<file path="config.mk">
export PLATFORM = asap7
export DESIGN_NAME = brk_ctrl
export DESIGN_NICKNAME = d
export VERILOG_FILES = /design/src/rtl/brk_ctrl.sv
export SDC_FILE = /design/constraint.sdc
export NUM_CORES = 1
export LEC_CHECK = 0
export ABC_AREA = 1
export BUFFER_PORTS_ARGS = -buffer_cell BUFx2_ASAP7_75t_R
export CAP_MARGIN = 20
export CORE_MARGIN = 1.2
export CORE_UTILIZATION = 25
export CORNER = WC
export DETAILED_ROUTE_END_ITERATION = 10
export PLACE_DENSITY_LB_ADDON = 0.2
export SLEW_MARGIN = 5
export SYNTH_ARGS = -nofsm -noshare
export SYNTH_HDL_FRONTEND = slang
export SYNTH_SLANG_ARGS = --single-unit
export TNS_END_PERCENT = 30
</file>
<file path="constraint.sdc">
# times in ps, capacitances in fF
create_clock -name clk -period 590 [get_ports clk]
set_input_delay 29.5 -clock clk [delete_from_list [all_inputs] [get_ports clk]]
set_output_delay 29.5 -clock clk [all_outputs]
set_load 1 [all_outputs]
</file>
<file path="src/rtl/brk_ctrl.sv">
// Trap/break controller: captures break or interrupt, drains the pipeline,
// vectors fetch to the handler and returns on eret.
module brk_ctrl #(
    parameter logic [31:0] VEC_BASE     = 32'h0000_0100,
    parameter int unsigned DRAIN_CYCLES = 3
) (
    input  logic        clk,
    input  logic        rst,
    input  logic        irq_req,
    input  logic [2:0]  irq_cause,
    input  logic        sw_brk,
    input  logic        eret,
    input  logic [31:0] id_pc,
    input  logic        hazard_stall,
    output logic        PCWrite,
    output logic        brk,
    output logic [31:0] brk_vec,
    output logic        flush,
    output logic [31:0] epc,
    output logic [3:0]  cause,
    output logic        in_service
);

    localparam logic [3:0] DRAIN_LOAD = 4'(DRAIN_CYCLES - 1);

    typedef enum logic [2:0] {
        RUN     = 3'd0,
        DRAIN   = 3'd1,
        VECTOR  = 3'd2,
        SERVICE = 3'd3,
        RETURN  = 3'd4
    } state_t;

    state_t      state_q, state_d;
    logic [3:0]  cnt_q, cnt_d;
    logic [31:0] epc_q, epc_d;
    logic [3:0]  cause_q, cause_d;
    logic [31:0] brk_vec_q, brk_vec_d;

    always_ff @(posedge clk or posedge rst) begin
        if (rst) begin
            state_q   <= RUN;
            cnt_q     <= '0;
            epc_q     <= '0;
            cause_q   <= '0;
            brk_vec_q <= '0;
        end else begin
            state_q   <= state_d;
            cnt_q     <= cnt_d;
            epc_q     <= epc_d;
            cause_q   <= cause_d;
            brk_vec_q <= brk_vec_d;
        end
    end

    // brk_vec is loaded on entry to VECTOR/RETURN so it is stable while brk is high
    always_comb begin
        state_d   = state_q;
        cnt_d     = cnt_q;
        epc_d     = epc_q;
        cause_d   = cause_q;
        brk_vec_d = brk_vec_q;
        case (state_q)
            RUN: begin
                if (sw_brk || irq_req) begin
                    epc_d   = id_pc;
                    cause_d = sw_brk ? 4'h0 : {1'b1, irq_cause};
                    cnt_d   = DRAIN_LOAD;
                    state_d = DRAIN;
                end
            end
            DRAIN: begin
                if (cnt_q == 4'd0) begin
                    state_d   = VECTOR;
                    brk_vec_d = VEC_BASE + 32'({cause_q, 4'b0000});
                end else begin
                    cnt_d = cnt_q - 4'd1;
                end
            end
            VECTOR: state_d = SERVICE;
            SERVICE: begin
                if (eret) begin
                    state_d   = RETURN;
                    brk_vec_d = epc_q;
                end
            end
            RETURN:  state_d = RUN;
            default: state_d = RUN;
        endcase
    end

    assign brk        = (state_q == VECTOR) || (state_q == RETURN);
    assign flush      = (state_q == DRAIN) && (cnt_q == DRAIN_LOAD);
    assign in_service = (state_q == SERVICE) || (state_q == RETURN);
    // rst gating keeps PCWrite low while reset is held even though state reads RUN
    assign PCWrite    = ((state_q == RUN) || (state_q == SERVICE)) && !hazard_stall && !rst;
    assign brk_vec    = brk_vec_q;
    assign epc        = epc_q;
    assign cause      = cause_q;

endmodule

</file>
---- Word-level counts from Yosys, hierarchy flattened ----
Cells that the tools add are included.
storage, ports and cells
  flip-flop bits (word level) ............. 75
  bits in latches ......................... 0
  RAM bits ................................ 0
  ROM bits ................................ 0
  bits of input ports ..................... 41
  output and inout port bits .............. 72
  word-level logic and storage cells ...... 44
  memories ................................ 0
cells by class
  add/sub/neg operators ................... 2
  multiply operators ...................... 0
  divide/modulo/power cells ............... 0
  order comparisons ....................... 0
  equality and inequality tests ........... 9
  shift-type cells ........................ 0
  multiplexer cells ....................... 11
  bitwise operators ....................... 0
  reduce and logical (&&, ||, !) cells .... 17
operators with widths
  cell                                                                 count
  32-bit two-way mux                                                   2
  32-bit one-hot mux with 2 select lines                               1
  4-bit two-way mux                                                    3
  3-bit one-hot mux with 4 select lines                                1
  9-bit by 8-bit adder with 10-bit output (first input constant)       1
  3-bit two-way mux                                                    3
  3-bit AND reduction                                                  3
  2-bit inequality test (second input constant)                        4
  4-bit one-hot mux with 2 select lines                                1
  3-bit by 2-bit == test with 1-bit output (second input constant)     2
  4-bit by 2-bit == test with 1-bit output (second input constant)     1
  4-bit zero test                                                      1
  1-bit logical OR                                                     4
  2-bit nonzero test                                                   2
  4-bit by 1-bit subtractor with 4-bit output (second input constant)  1
  3-bit by 1-bit == test with 1-bit output (second input constant)     1
  3-bit == test (second input constant)                                1
  1-bit logical AND                                                    3
  3-bit zero test                                                      1
  1-bit zero test                                                      2
  2-bit AND reduction                                                  1

---- Logic depth before layout (Yosys ltp) ----
Gate-level depths: netlist of the first run.
  word-level depth ........................ 4
  gate-level depth with buffers ........... 8
  depth with buffers taken out ............ 6

---- Worst setup path before layout of the first run ----
OpenSTA, ideal clock, no wires.
  path kind ............................... input -> output
  from .................................... input port rst
  to ...................................... output port PCWrite
  arrival time ............................ 500.1 ps
  required time ........................... 560.5 ps
  setup slack ............................. 60.4 ps
  cell stages on the path ................. 2
  buffers on the path ..................... 0
  cells stage by stage .................... INVx1 AND3x1
between the ends
  word-level cells in the longest chain between the ends .. 2
RTL lines
  what                line  text
  start: declaration  8     input logic rst,
  1-bit zero test     96    assign PCWrite = ((state_q == RUN) || (state_q == SERVICE)) && !hazard_stall && !rst;
  1-bit logical AND   96
  end: declaration    15    output logic PCWrite,
Every way passes these cells.

---- Worst setup path in the final report of the first run ----
  from .................................... register state_q[1]
  to ...................................... register cause_q[0], in the netlist cause[0]
between the ends
  word-level cells in the longest chain between the ends .. 2
RTL lines
  what                                  line  text
  start: declaration                    34    state_t state_q, state_d;
  start signal: assignment              48    state_q <= state_d;
  3-bit zero test                       63    case (state_q)
  2-bit AND reduction (no source line)  -
  end signal: assignment                51    cause_q <= cause_d;
  end: declaration                      37    logic [3:0] cause_q, cause_d;
Every way passes these cells.
A chain may end at the register's enable or synchronous reset.

==> results.sh, run 1 <==
export IMPL_io_pins=113
export IMPL_hold_viol_final=0
export IMPL_chipHeight_microns=16.93
export IMPL_drc=0
export IMPL_htreeDepth=3
export IMPL_crit_end="cause[0]"
export IMPL_grt_pass1_vias=3938
export IMPL_die_area_sq_um=286.7
export IMPL_yosysUniqueCellTypes=22
export IMPL_syn_to_final_growth_pct=38.98
export IMPL_reg2reg_from="state_q[1]"
export IMPL_dr_wl_m3_microns=553
export IMPL_rsz0062_at_grt="false"
export IMPL_cts_setup_buffers=0
export IMPL_fin_skew_ps=6.743
export IMPL_syn_area_sq_um=52.81
export IMPL_drt_initial_drc_count=50
export IMPL_endpoint_kind="flip-flop"
export IMPL_p_leak_nw=692.7
export IMPL_wirelength_mm=1.209
export IMPL_max_slew_margin_rel_pct=25.97
export IMPL_drive_gt1_share_pct=41.31
export IMPL_num_rows=53
export IMPL_finalWorstSetupSlack_ps=69.29
export IMPL_period_minus_slack_ps=520.7
export IMPL_die_w_microns=16.93
export IMPL_path_max_fanout=35
export IMPL_r2r_cells=6
export IMPL_nets=663
export IMPL_clk_latency_ps=95
export IMPL_avgRoutedWirePerCell_microns=1.649
export IMPL_path_clk_slew_ps=40
export IMPL_start_util_pct=25.50
export IMPL_num_fill_cells=1069
export IMPL_cp_arrival_ps=587
export IMPL_worst_pin_slew_ps=236.9
export IMPL_place_gp_congestion=0.5131
export IMPL_core_sq_um=207.1
export IMPL_yosysWarningCount=1
export IMPL_crit_path_start="state_q[1]"
export IMPL_fmaxAchievable_mhz=1920
export IMPL_pre_cts_slack_ps=91.81
export IMPL_hold_path_class="in2reg"
export IMPL_worst_hold_slack_ps=7.001
export IMPL_clockBufferDepth=2
export IMPL_final_cell_mix="BUFx2, INVx1, DFFASRHQNx1, TIEHIx1, NAND2x1"
export IMPL_slew_viol_final=0
export IMPL_power_density_nw_per_um2=8090
export IMPL_outcome="completed"
export IMPL_max_cap_violations=0
export IMPL_grtUsageTotal_pct=5.387
export IMPL_hpwlAfterDp_microns=869.1
export IMPL_place_port_buffers=112
export IMPL_postSynthCellCount=358
export IMPL_viasPerCell=5.371
export IMPL_dp_cells=639
export IMPL_wl_m2_microns=492
export IMPL_cts_root_buf="BUFx4"
export IMPL_synth_top_area_share_pct=53.84
export IMPL_fin_crit_sh_pct=88.26
export IMPL_finalNonFillerCells=733
export IMPL_num_vias=3937
export IMPL_clock_sinks=75
export IMPL_numCtsBuffers=9
export IMPL_yosysSeqAreaShare_pct=53.84
export IMPL_final_common_cell="BUFx2"
export IMPL_grt_max_degree=73
export IMPL_fin_setup_tns_ps=0
export IMPL_critPathKind="reg2reg"
export IMPL_drtPass1Iterations=2
export IMPL_cts_tree="built"
export IMPL_worstReg2RegEnd="cause[0]"
export IMPL_r2r_slack_ps=69
export IMPL_ant_nets=0
export IMPL_ys_seq_elements=75
export IMPL_grt_pass1_wl_mm=1.959
export IMPL_ys_top_cells_by_area="DFFASRHQNx1, NAND2x1, OAI21x1, INVx1, OA21x2"
export IMPL_ir_drop_mv=2.416
export IMPL_diodes=0
export IMPL_wl_m4_microns=106
export IMPL_yosys_area_top_type="DFFASRHQNx1"
export IMPL_setup_viol=0
export IMPL_cp_required_ps=656
export IMPL_critPathLaunchType="flip-flop"
export IMPL_postSynthAreaPerCell_sq_um=0.1475
export IMPL_grt_overflow_total=0
==> worst min path at each step <==
stage,endpoint,depth (start not counted),slack (ps),startpoint
5_1_grt,state_q[0],4,0.9,irq_req
3_3_place_gp,brk_vec[26],2,41,rst
6_report,cause[3],4,7,sw_brk
4_1_cts,cause[3],4,2,sw_brk
3_5_place_dp,brk_vec[26],2,41,rst
2_1_floorplan,cause[0],1,40,irq_cause[0]
==> logic make-up (layout without fill, tap and decap cells) <==
family	Yosys count	count (layout)	synth area share, %
buffers and inverters	94	289	10.27
other	1	75	0.08283
DFF	75	75	53.84
AOI/OAI and AO/OA	87	87	17.70
and+or+nand+nor	100	100	17.81
xor gates and xnor gates	1	1	0.3037
==> area by class of cell <==
cell class                      instances  area [sq um]  share of cell area [%]
Inverter                               79         3.558                   4.847
Clock inverter                          6        0.8019                   1.093
Tap cell                              106         3.091                   4.211
Sequential cell                        75         28.43                   38.74
Timing Repair Buffer                  194         14.23                   19.39
Clock buffer                           10         1.094                   1.490
Multi-Input combinational cell        188         18.91                   25.76
Tie cell                               75         3.281                   4.470
==> worst max-delay path: stages (launching register included) <==
cell         delay [ps]
DFFASRHQNx1         149
INVx1                64
OR3x1                71
BUFx3                79
NOR2x1               51
AO21x1               40
BUFx2                26
==> metrics by stage <==
| stage | power [W] | util [%] | cell area (sq um) |
|---|---|---|---|
| 6_report | 0.0005938 | 35.44 | 73.40 |
| 5_1_grt | 0.0006259 | 35.44 | 73.40 |
| 4_1_cts | 0.0006031 | 35.44 | 73.40 |
| 3_5_place_dp | 0.0005157 | 31.78 | 65.81 |
| 3_3_place_gp | 0.0005141 | 31.78 | 65.81 |
| 2_1_floorplan | 0.0004528 | - | 56.05 |
==> power by group <==
part / internal [W] / switching, W / total (W)
clock network: 0.0000310 / 0.0000468 / 0.0000779
registers: 0.000177 / 0.0000368 / 0.000214
logic: 0.000138 / 0.000163 / 0.000302
total: 0.000346 / 0.000247 / 0.000594
==> routing by layer <==
metal | part of all wire, % | track usage, %
M4 | 8.8 | 2.302
M3 | 46 | 10.18
M5 | 4.6 | 2.218
M6 | 0 | 0
M7 | 0 | 0
M2 | 41 | 11.86
==> flip-flops by register name (all words and copies together), names as in the netlist <==
register and flops:
epc 32, brk_vec 32, cause 4, cnt_q 4, state_q 3
==> cells in the mapped netlist (all sizes together) <==
| library cell | n |
|---|---|
| NOR2 | 10 |
| BUF | 15 |
| DFFASRHQN | 75 |
| INV | 79 |
| AO21 | 11 |
| NAND2 | 70 |
| OAI21 | 41 |
| AND2 | 7 |
| AOI21 | 2 |
| NAND3 | 4 |
| AND3 | 7 |
| OR3 | 2 |
| TIEHI | 1 |
| OA21 | 33 |
| XOR2 | 1 |
==> what timing repair did <==
action	4_1_cts	5_1_grt
hold buffers	78	0
gates resized for setup	0	0
endpoints found under the hold margin	40	0
Power figures use the tool's default switching activity.
==> run 2: changes to the inputs <==
--- a/config.mk
+++ b/config.mk
@@ -7,7 +7,7 @@
 export LEC_CHECK = 0
 export ABC_AREA = 1
 export BUFFER_PORTS_ARGS = -buffer_cell BUFx2_ASAP7_75t_R
-export CAP_MARGIN = 20
+export CAP_MARGIN = 5
 export CORE_MARGIN = 1.2
 export CORE_UTILIZATION = 25
 export CORNER = WC
==> constraint.sdc (replaced) <==
# times in ps, capacitances in fF
create_clock -name clk -period 550 [get_ports clk]
set_input_delay 27.5 -clock clk [delete_from_list [all_inputs] [get_ports clk]]
set_output_delay 27.5 -clock clk [all_outputs]
set_load 1 [all_outputs]
==> run 2 against run 1 <==
  * Critical endpoint is now PCWrite
  * Flip-flop and latch count is the same
  * Hold slack lost 0.90 ps
  * Cell count grew 0.55%
  * Critical path depth did not move
  * Wire length is 0.58% higher
  * Clock skew grew 0.12 ps
  * Count of clock-buffer cells in the layout up 1
==> results.sh, run 2 (same netlist as run 1, synthesis figures left out) <==
export IMPL_cp_arrival_ps=458
export IMPL_max_slew_margin_rel_pct=36.08
export IMPL_p_leak_nw=706.1
export IMPL_wl_m2_microns=503
export IMPL_start_util_pct=25.50
export IMPL_pwr_share_comb_pct=52.2
export IMPL_num_rows=53
export IMPL_ant_nets=0
export IMPL_outcome="completed"
export IMPL_dp_cells=644
export IMPL_grt_overflow_total=0
export IMPL_fin_skew_ps=6.862
export IMPL_num_vias=3931
export IMPL_numCtsBuffers=9
export IMPL_grt_pass1_wl_mm=1.959
export IMPL_grt_max_degree=43
export IMPL_r2r_slack_ps=75
export IMPL_power_density_nw_per_um2=8738
export IMPL_setup_viol=0
export IMPL_period_minus_slack_ps=485.2
export IMPL_ir_drop_mv=2.259
export IMPL_diodes=0
export IMPL_rsz0062_at_grt="false"
export IMPL_die_area_sq_um=286.7
export IMPL_nets=667
export IMPL_power_frac_seq_pct=35.3
export IMPL_syn_to_final_growth_pct=39.62
export IMPL_fin_crit_sh_pct=88.22
export IMPL_avgRoutedWirePerCell_microns=1.650
export IMPL_htreeDepth=3
export IMPL_fmaxAchievable_mhz=2061
export IMPL_endpoint_kind="output port"
export IMPL_path_max_fanout=9
export IMPL_cp_required_ps=523
export IMPL_place_port_buffers=112
export IMPL_max_cap_violations=0
export IMPL_dr_wl_m3_microns=564
export IMPL_reg2reg_from="state_q[2]"
export IMPL_core_sq_um=207.1
export IMPL_die_w_microns=16.93
export IMPL_switchingPower_w=0.0002647
export IMPL_critPathKind="reg2out"
export IMPL_swShare_pct=41.08
export IMPL_place_gp_congestion=0.5244
export IMPL_p_int_w=0.0003789
export IMPL_viasPerCell=5.334
export IMPL_drive_gt1_share_pct=41.68
export IMPL_wl_m4_microns=83
export IMPL_drt_initial_drc_count=61
export IMPL_slew_viol_final=0
export IMPL_clock_sinks=75
export IMPL_path_clk_slew_ps=37
export IMPL_drc=0
export IMPL_crit_end="PCWrite"
export IMPL_fin_setup_tns_ps=0
export IMPL_chipHeight_microns=16.93
export IMPL_r2r_cells=5
export IMPL_clockPowerShare_pct=12.5
export IMPL_worstReg2RegEnd="cnt_q[1]"
export IMPL_wirelength_mm=1.216
export IMPL_io_pins=113
export IMPL_hpwlAfterDp_microns=898.7
export IMPL_hold_viol_final=0
export IMPL_crit_path_start="state_q[1]"
export IMPL_drtPass1Iterations=3
export IMPL_cts_setup_buffers=0
export IMPL_hold_path_class="in2reg"
export IMPL_clockBufferDepth=2
export IMPL_finalNonFillerCells=737
export IMPL_worst_hold_slack_ps=6.104
export IMPL_critPathLaunchType="flip-flop"
export IMPL_clk_latency_ps=93
export IMPL_worst_pin_slew_ps=204.5
export IMPL_grtUsageTotal_pct=5.402
export IMPL_grt_pass1_vias=3978
export IMPL_cts_tree="built"
export IMPL_cts_root_buf="BUFx4"
export IMPL_final_cell_mix="BUFx2, INVx1, DFFASRHQNx1, TIEHIx1, NAND2x1"
export IMPL_final_common_cell="BUFx2"
==> run 2: layout make-up <==
cell class | count | area [sq um]
fillers | 1083 | 133.4
clock inverters | 5 | 0.4520
well taps | 106 | 3.091
repair buffers | 198 | 14.84
clock buffers | 11 | 1.166
inverters | 79 | 3.558
flip-flops and latches | 75 | 28.43
multi-input cells | 188 | 18.91
tie cells | 75 | 3.281
==> run 2: per-layer routing <==
layer	share of wire (%)	vias to the layer above	GRT usage (%)
M5	5.3	0	2.503
M2	41	2149	11.87
M4	6.8	71	1.740
M1	-	1542	-
M6	0	0	0
M7	0	-	0
M3	46	169	10.47
==> run 2: worst min-delay path by stage <==
stage,cells past startpoint,start,endpoint
floorplan,1,irq_cause[0],cause[0]
CTS,4,irq_req,state_q[0]
global route,4,irq_req,state_q[0]
global placement,2,irq_cause[2],cause[2]
finish,4,irq_req,state_q[0]
detailed placement,2,irq_cause[2],cause[2]
==> run 2: power groups by stage <==
stage | clock network (W) | logic (W) | registers (W)
6_report | 0.0000803 | 0.000336 | 0.000228
3_3_place_gp | 0 | 0.000331 | 0.000231
5_1_grt | 0.0000869 | 0.000360 | 0.000232
2_1_floorplan | 0 | 0.000260 | 0.000226
4_1_cts | 0.0000825 | 0.000343 | 0.000228
3_5_place_dp | 0 | 0.000333 | 0.000231
==> run 2: stage by stage <==
stage	area, sq um	power, W	setup slack [ps]	utilization (%)
after detailed placement	66.50	0.0005640	78.37	32.11
after global placement	66.50	0.0005625	90.19	32.11
after floorplan	56.05	0.0004857	24.35	-
after global routing	73.73	0.0006785	33.68	35.60
after CTS	73.73	0.0006534	55.05	35.60
final	73.73	0.0006443	64.80	35.60
==> run 2: repair_timing <==
item	in CTS	in global routing
resized for setup	0	0
hold buffers	77	0
hold endpoints to repair	70	0
==> run 2: worst max-delay path, cell delays in order (launching register included) <==
cell	delay (ps)
DFFASRHQNx1	93
BUFx2	56
NOR2x2	37
NAND2x1	77
OAI21x1	39
AND3x1	31
BUFx2	30
==> run 3: changes to the inputs <==
--- a/config.mk
+++ b/config.mk
@@ -6,12 +6,12 @@
 export NUM_CORES = 1
 export LEC_CHECK = 0
 export ABC_AREA = 1
-export BUFFER_PORTS_ARGS = -buffer_cell BUFx2_ASAP7_75t_R
 export CAP_MARGIN = 5
 export CORE_MARGIN = 1.2
 export CORE_UTILIZATION = 25
 export CORNER = WC
 export DETAILED_ROUTE_END_ITERATION = 10
+export DONT_BUFFER_PORTS = 1
 export PLACE_DENSITY_LB_ADDON = 0.2
 export SLEW_MARGIN = 5
 export SYNTH_ARGS = -nofsm -noshare
==> run 3 against run 2 <==
  * Non-clock buffer count fell by 78
  * Highest routed layer unchanged
  * First-iteration DRC count rose by 59%
  * Largest power group unchanged
  * Global-route usage barely moved
==> results.sh, run 3 (same netlist as run 1, synthesis figures left out) <==
export IMPL_outcome="completed"
export IMPL_drive_gt1_share_pct=33.45
export IMPL_clockBufferDepth=2
export IMPL_wirelength_mm=1.233
export IMPL_final_common_cell="BUFx2"
export IMPL_clk_latency_ps=94
export IMPL_clockPowerShare_pct=12.9
export IMPL_critPathLaunchType="flip-flop"
export IMPL_numCtsBuffers=9
export IMPL_hold_depth=4
export IMPL_io_pins=113
export IMPL_cts_setup_buffers=0
export IMPL_place_port_buffers=0
export IMPL_drt_initial_drc_count=97
export IMPL_r2r_cells=6
export IMPL_pwr_share_comb_pct=50.7
export IMPL_num_fill_cells=1022
export IMPL_swShare_pct=41.91
export IMPL_final_cell_mix="BUFx2, INVx1, DFFASRHQNx1, TIEHIx1, NAND2x1"
export IMPL_diodes=0
export IMPL_p_int_w=0.0003636
export IMPL_max_slew_margin_rel_pct=41.84
export IMPL_slew_viol_final=0
export IMPL_multi_input_area_sq_um=18.91
export IMPL_setup_viol=0
export IMPL_postLayoutCoreUtil_pct=32.87
export IMPL_start_util_pct=25.50
export IMPL_grtUsageTotal_pct=5.431
export IMPL_fin_crit_sh_pct=88.93
export IMPL_die_w_microns=16.93
export IMPL_fin_skew_ps=6.367
export IMPL_switchingPower_w=0.0002627
export IMPL_hpwlAfterDp_microns=854.1
export IMPL_drtPass1Iterations=4
export IMPL_hold_viol_final=0
export IMPL_cts_root_buf="BUFx4"
export IMPL_htreeDepth=3
export IMPL_finalWorstSetupSlack_ps=60.88
export IMPL_cts_tree="built"
export IMPL_num_rows=53
export IMPL_ant_nets=0
export IMPL_hold_path_class="in2reg"
export IMPL_viasPerCell=5.519
export IMPL_place_gp_congestion=0.5255
export IMPL_critPathKind="reg2reg"
export IMPL_ir_drop_mv=2.392
export IMPL_grt_pass1_wl_mm=1.918
export IMPL_power_frac_seq_pct=36.5
export IMPL_p_leak_nw=602.2
export IMPL_max_cap_violations=0
export IMPL_grt_max_degree=51
export IMPL_rsz0062_at_grt="false"
export IMPL_nets=589
export IMPL_worst_pin_slew_ps=186.1
export IMPL_path_max_fanout=39
export IMPL_grt_overflow_total=0
export IMPL_endpoint_kind="flip-flop"
export IMPL_chipHeight_microns=16.93
export IMPL_pre_cts_slack_ps=89.94
export IMPL_syn_to_final_growth_pct=28.91
export IMPL_path_clk_slew_ps=38
export IMPL_fin_setup_tns_ps=0
export IMPL_grt_pass1_vias=3622
export IMPL_fmaxAchievable_mhz=2044
export IMPL_num_vias=3637
export IMPL_drc=0
export IMPL_period_minus_slack_ps=489.1
export IMPL_avgRoutedWirePerCell_microns=1.871
export IMPL_clock_sinks=75
export IMPL_core_sq_um=207.1
export IMPL_cp_required_ps=616
export IMPL_power_density_nw_per_um2=9209
export IMPL_register_area_sq_um=28.43
export IMPL_power_total_w=0.0006269
export IMPL_cp_arrival_ps=555
export IMPL_die_area_sq_um=286.7
[run 3: layout make-up]
cell class	instances	area share [%]
Tap cell	106	4.541
Sequential cell	75	41.76
Tie cell	75	4.819
Inverter	79	5.226
Clock buffer	11	1.713
Clock inverter	5	0.9424
Timing Repair Buffer	120	13.21
Multi-Input combinational cell	188	27.78
[run 3: per-layer routing]
| layer | vias to the layer above | track usage (%) | routed length, microns |
|---|---|---|---|
| M7 | - | 0 | 0 |
| M5 | 0 | 2.730 | 78 |
| M4 | 79 | 2.356 | 109 |
| M2 | 2007 | 11.52 | 489 |
| M6 | 0 | 0 | 0 |
| M1 | 1386 | - | - |
| M3 | 165 | 10.23 | 556 |
[run 3: what timing repair did]
item / in CTS / in global routing
hold buffers: 110 / 4
gates resized for setup: 0 / 0
hold endpoints to repair: 64 / 4
[run 3: metrics by stage]
| step | area, sq um | hold WS [ps] | instances |
|---|---|---|---|
| after detailed placement | 57.96 | 38.69 | 529 |
| after floorplan | 56.05 | 38.09 | 432 |
| final | 68.07 | 7.567 | 659 |
| after global routing | 68.07 | 0.3698 | 659 |
| after CTS | 67.78 | -13.75 | 655 |
| after global placement | 57.96 | 38.53 | 529 |
[run 3: path summary, 6_finish.rpt]
path | start | end | slack, ps
setup / recovery | state_q[1] | epc[17] | 61
hold / removal | irq_req | state_q[0] | 8
setup reg to reg | state_q[1] | epc[17] | 61
hold reg to reg | brk_vec[19] | brk_vec[19] | 82
max in group asynchronous | rst | state_q[0] | 467
min in group asynchronous | rst | cnt_q[3] | 16
[run 3: power groups by stage]
stage,Sequential [W],Clock [W],Combinational [W]
floorplan,0.000226,0,0.000260
global placement,0.000232,0,0.000271
detailed placement,0.000232,0,0.000273
CTS,0.000229,0.0000835,0.000321
global route,0.000233,0.0000884,0.000339
finish,0.000229,0.0000807,0.000318
[run 3: critical path, cell delays in order, from the launching register on]
cell and delay [ps]:
DFFASRHQNx1 148, INVx1 65, OR3x1 77, BUFx6f 61, NAND2x1 32, OA21x2 36, BUFx2 26
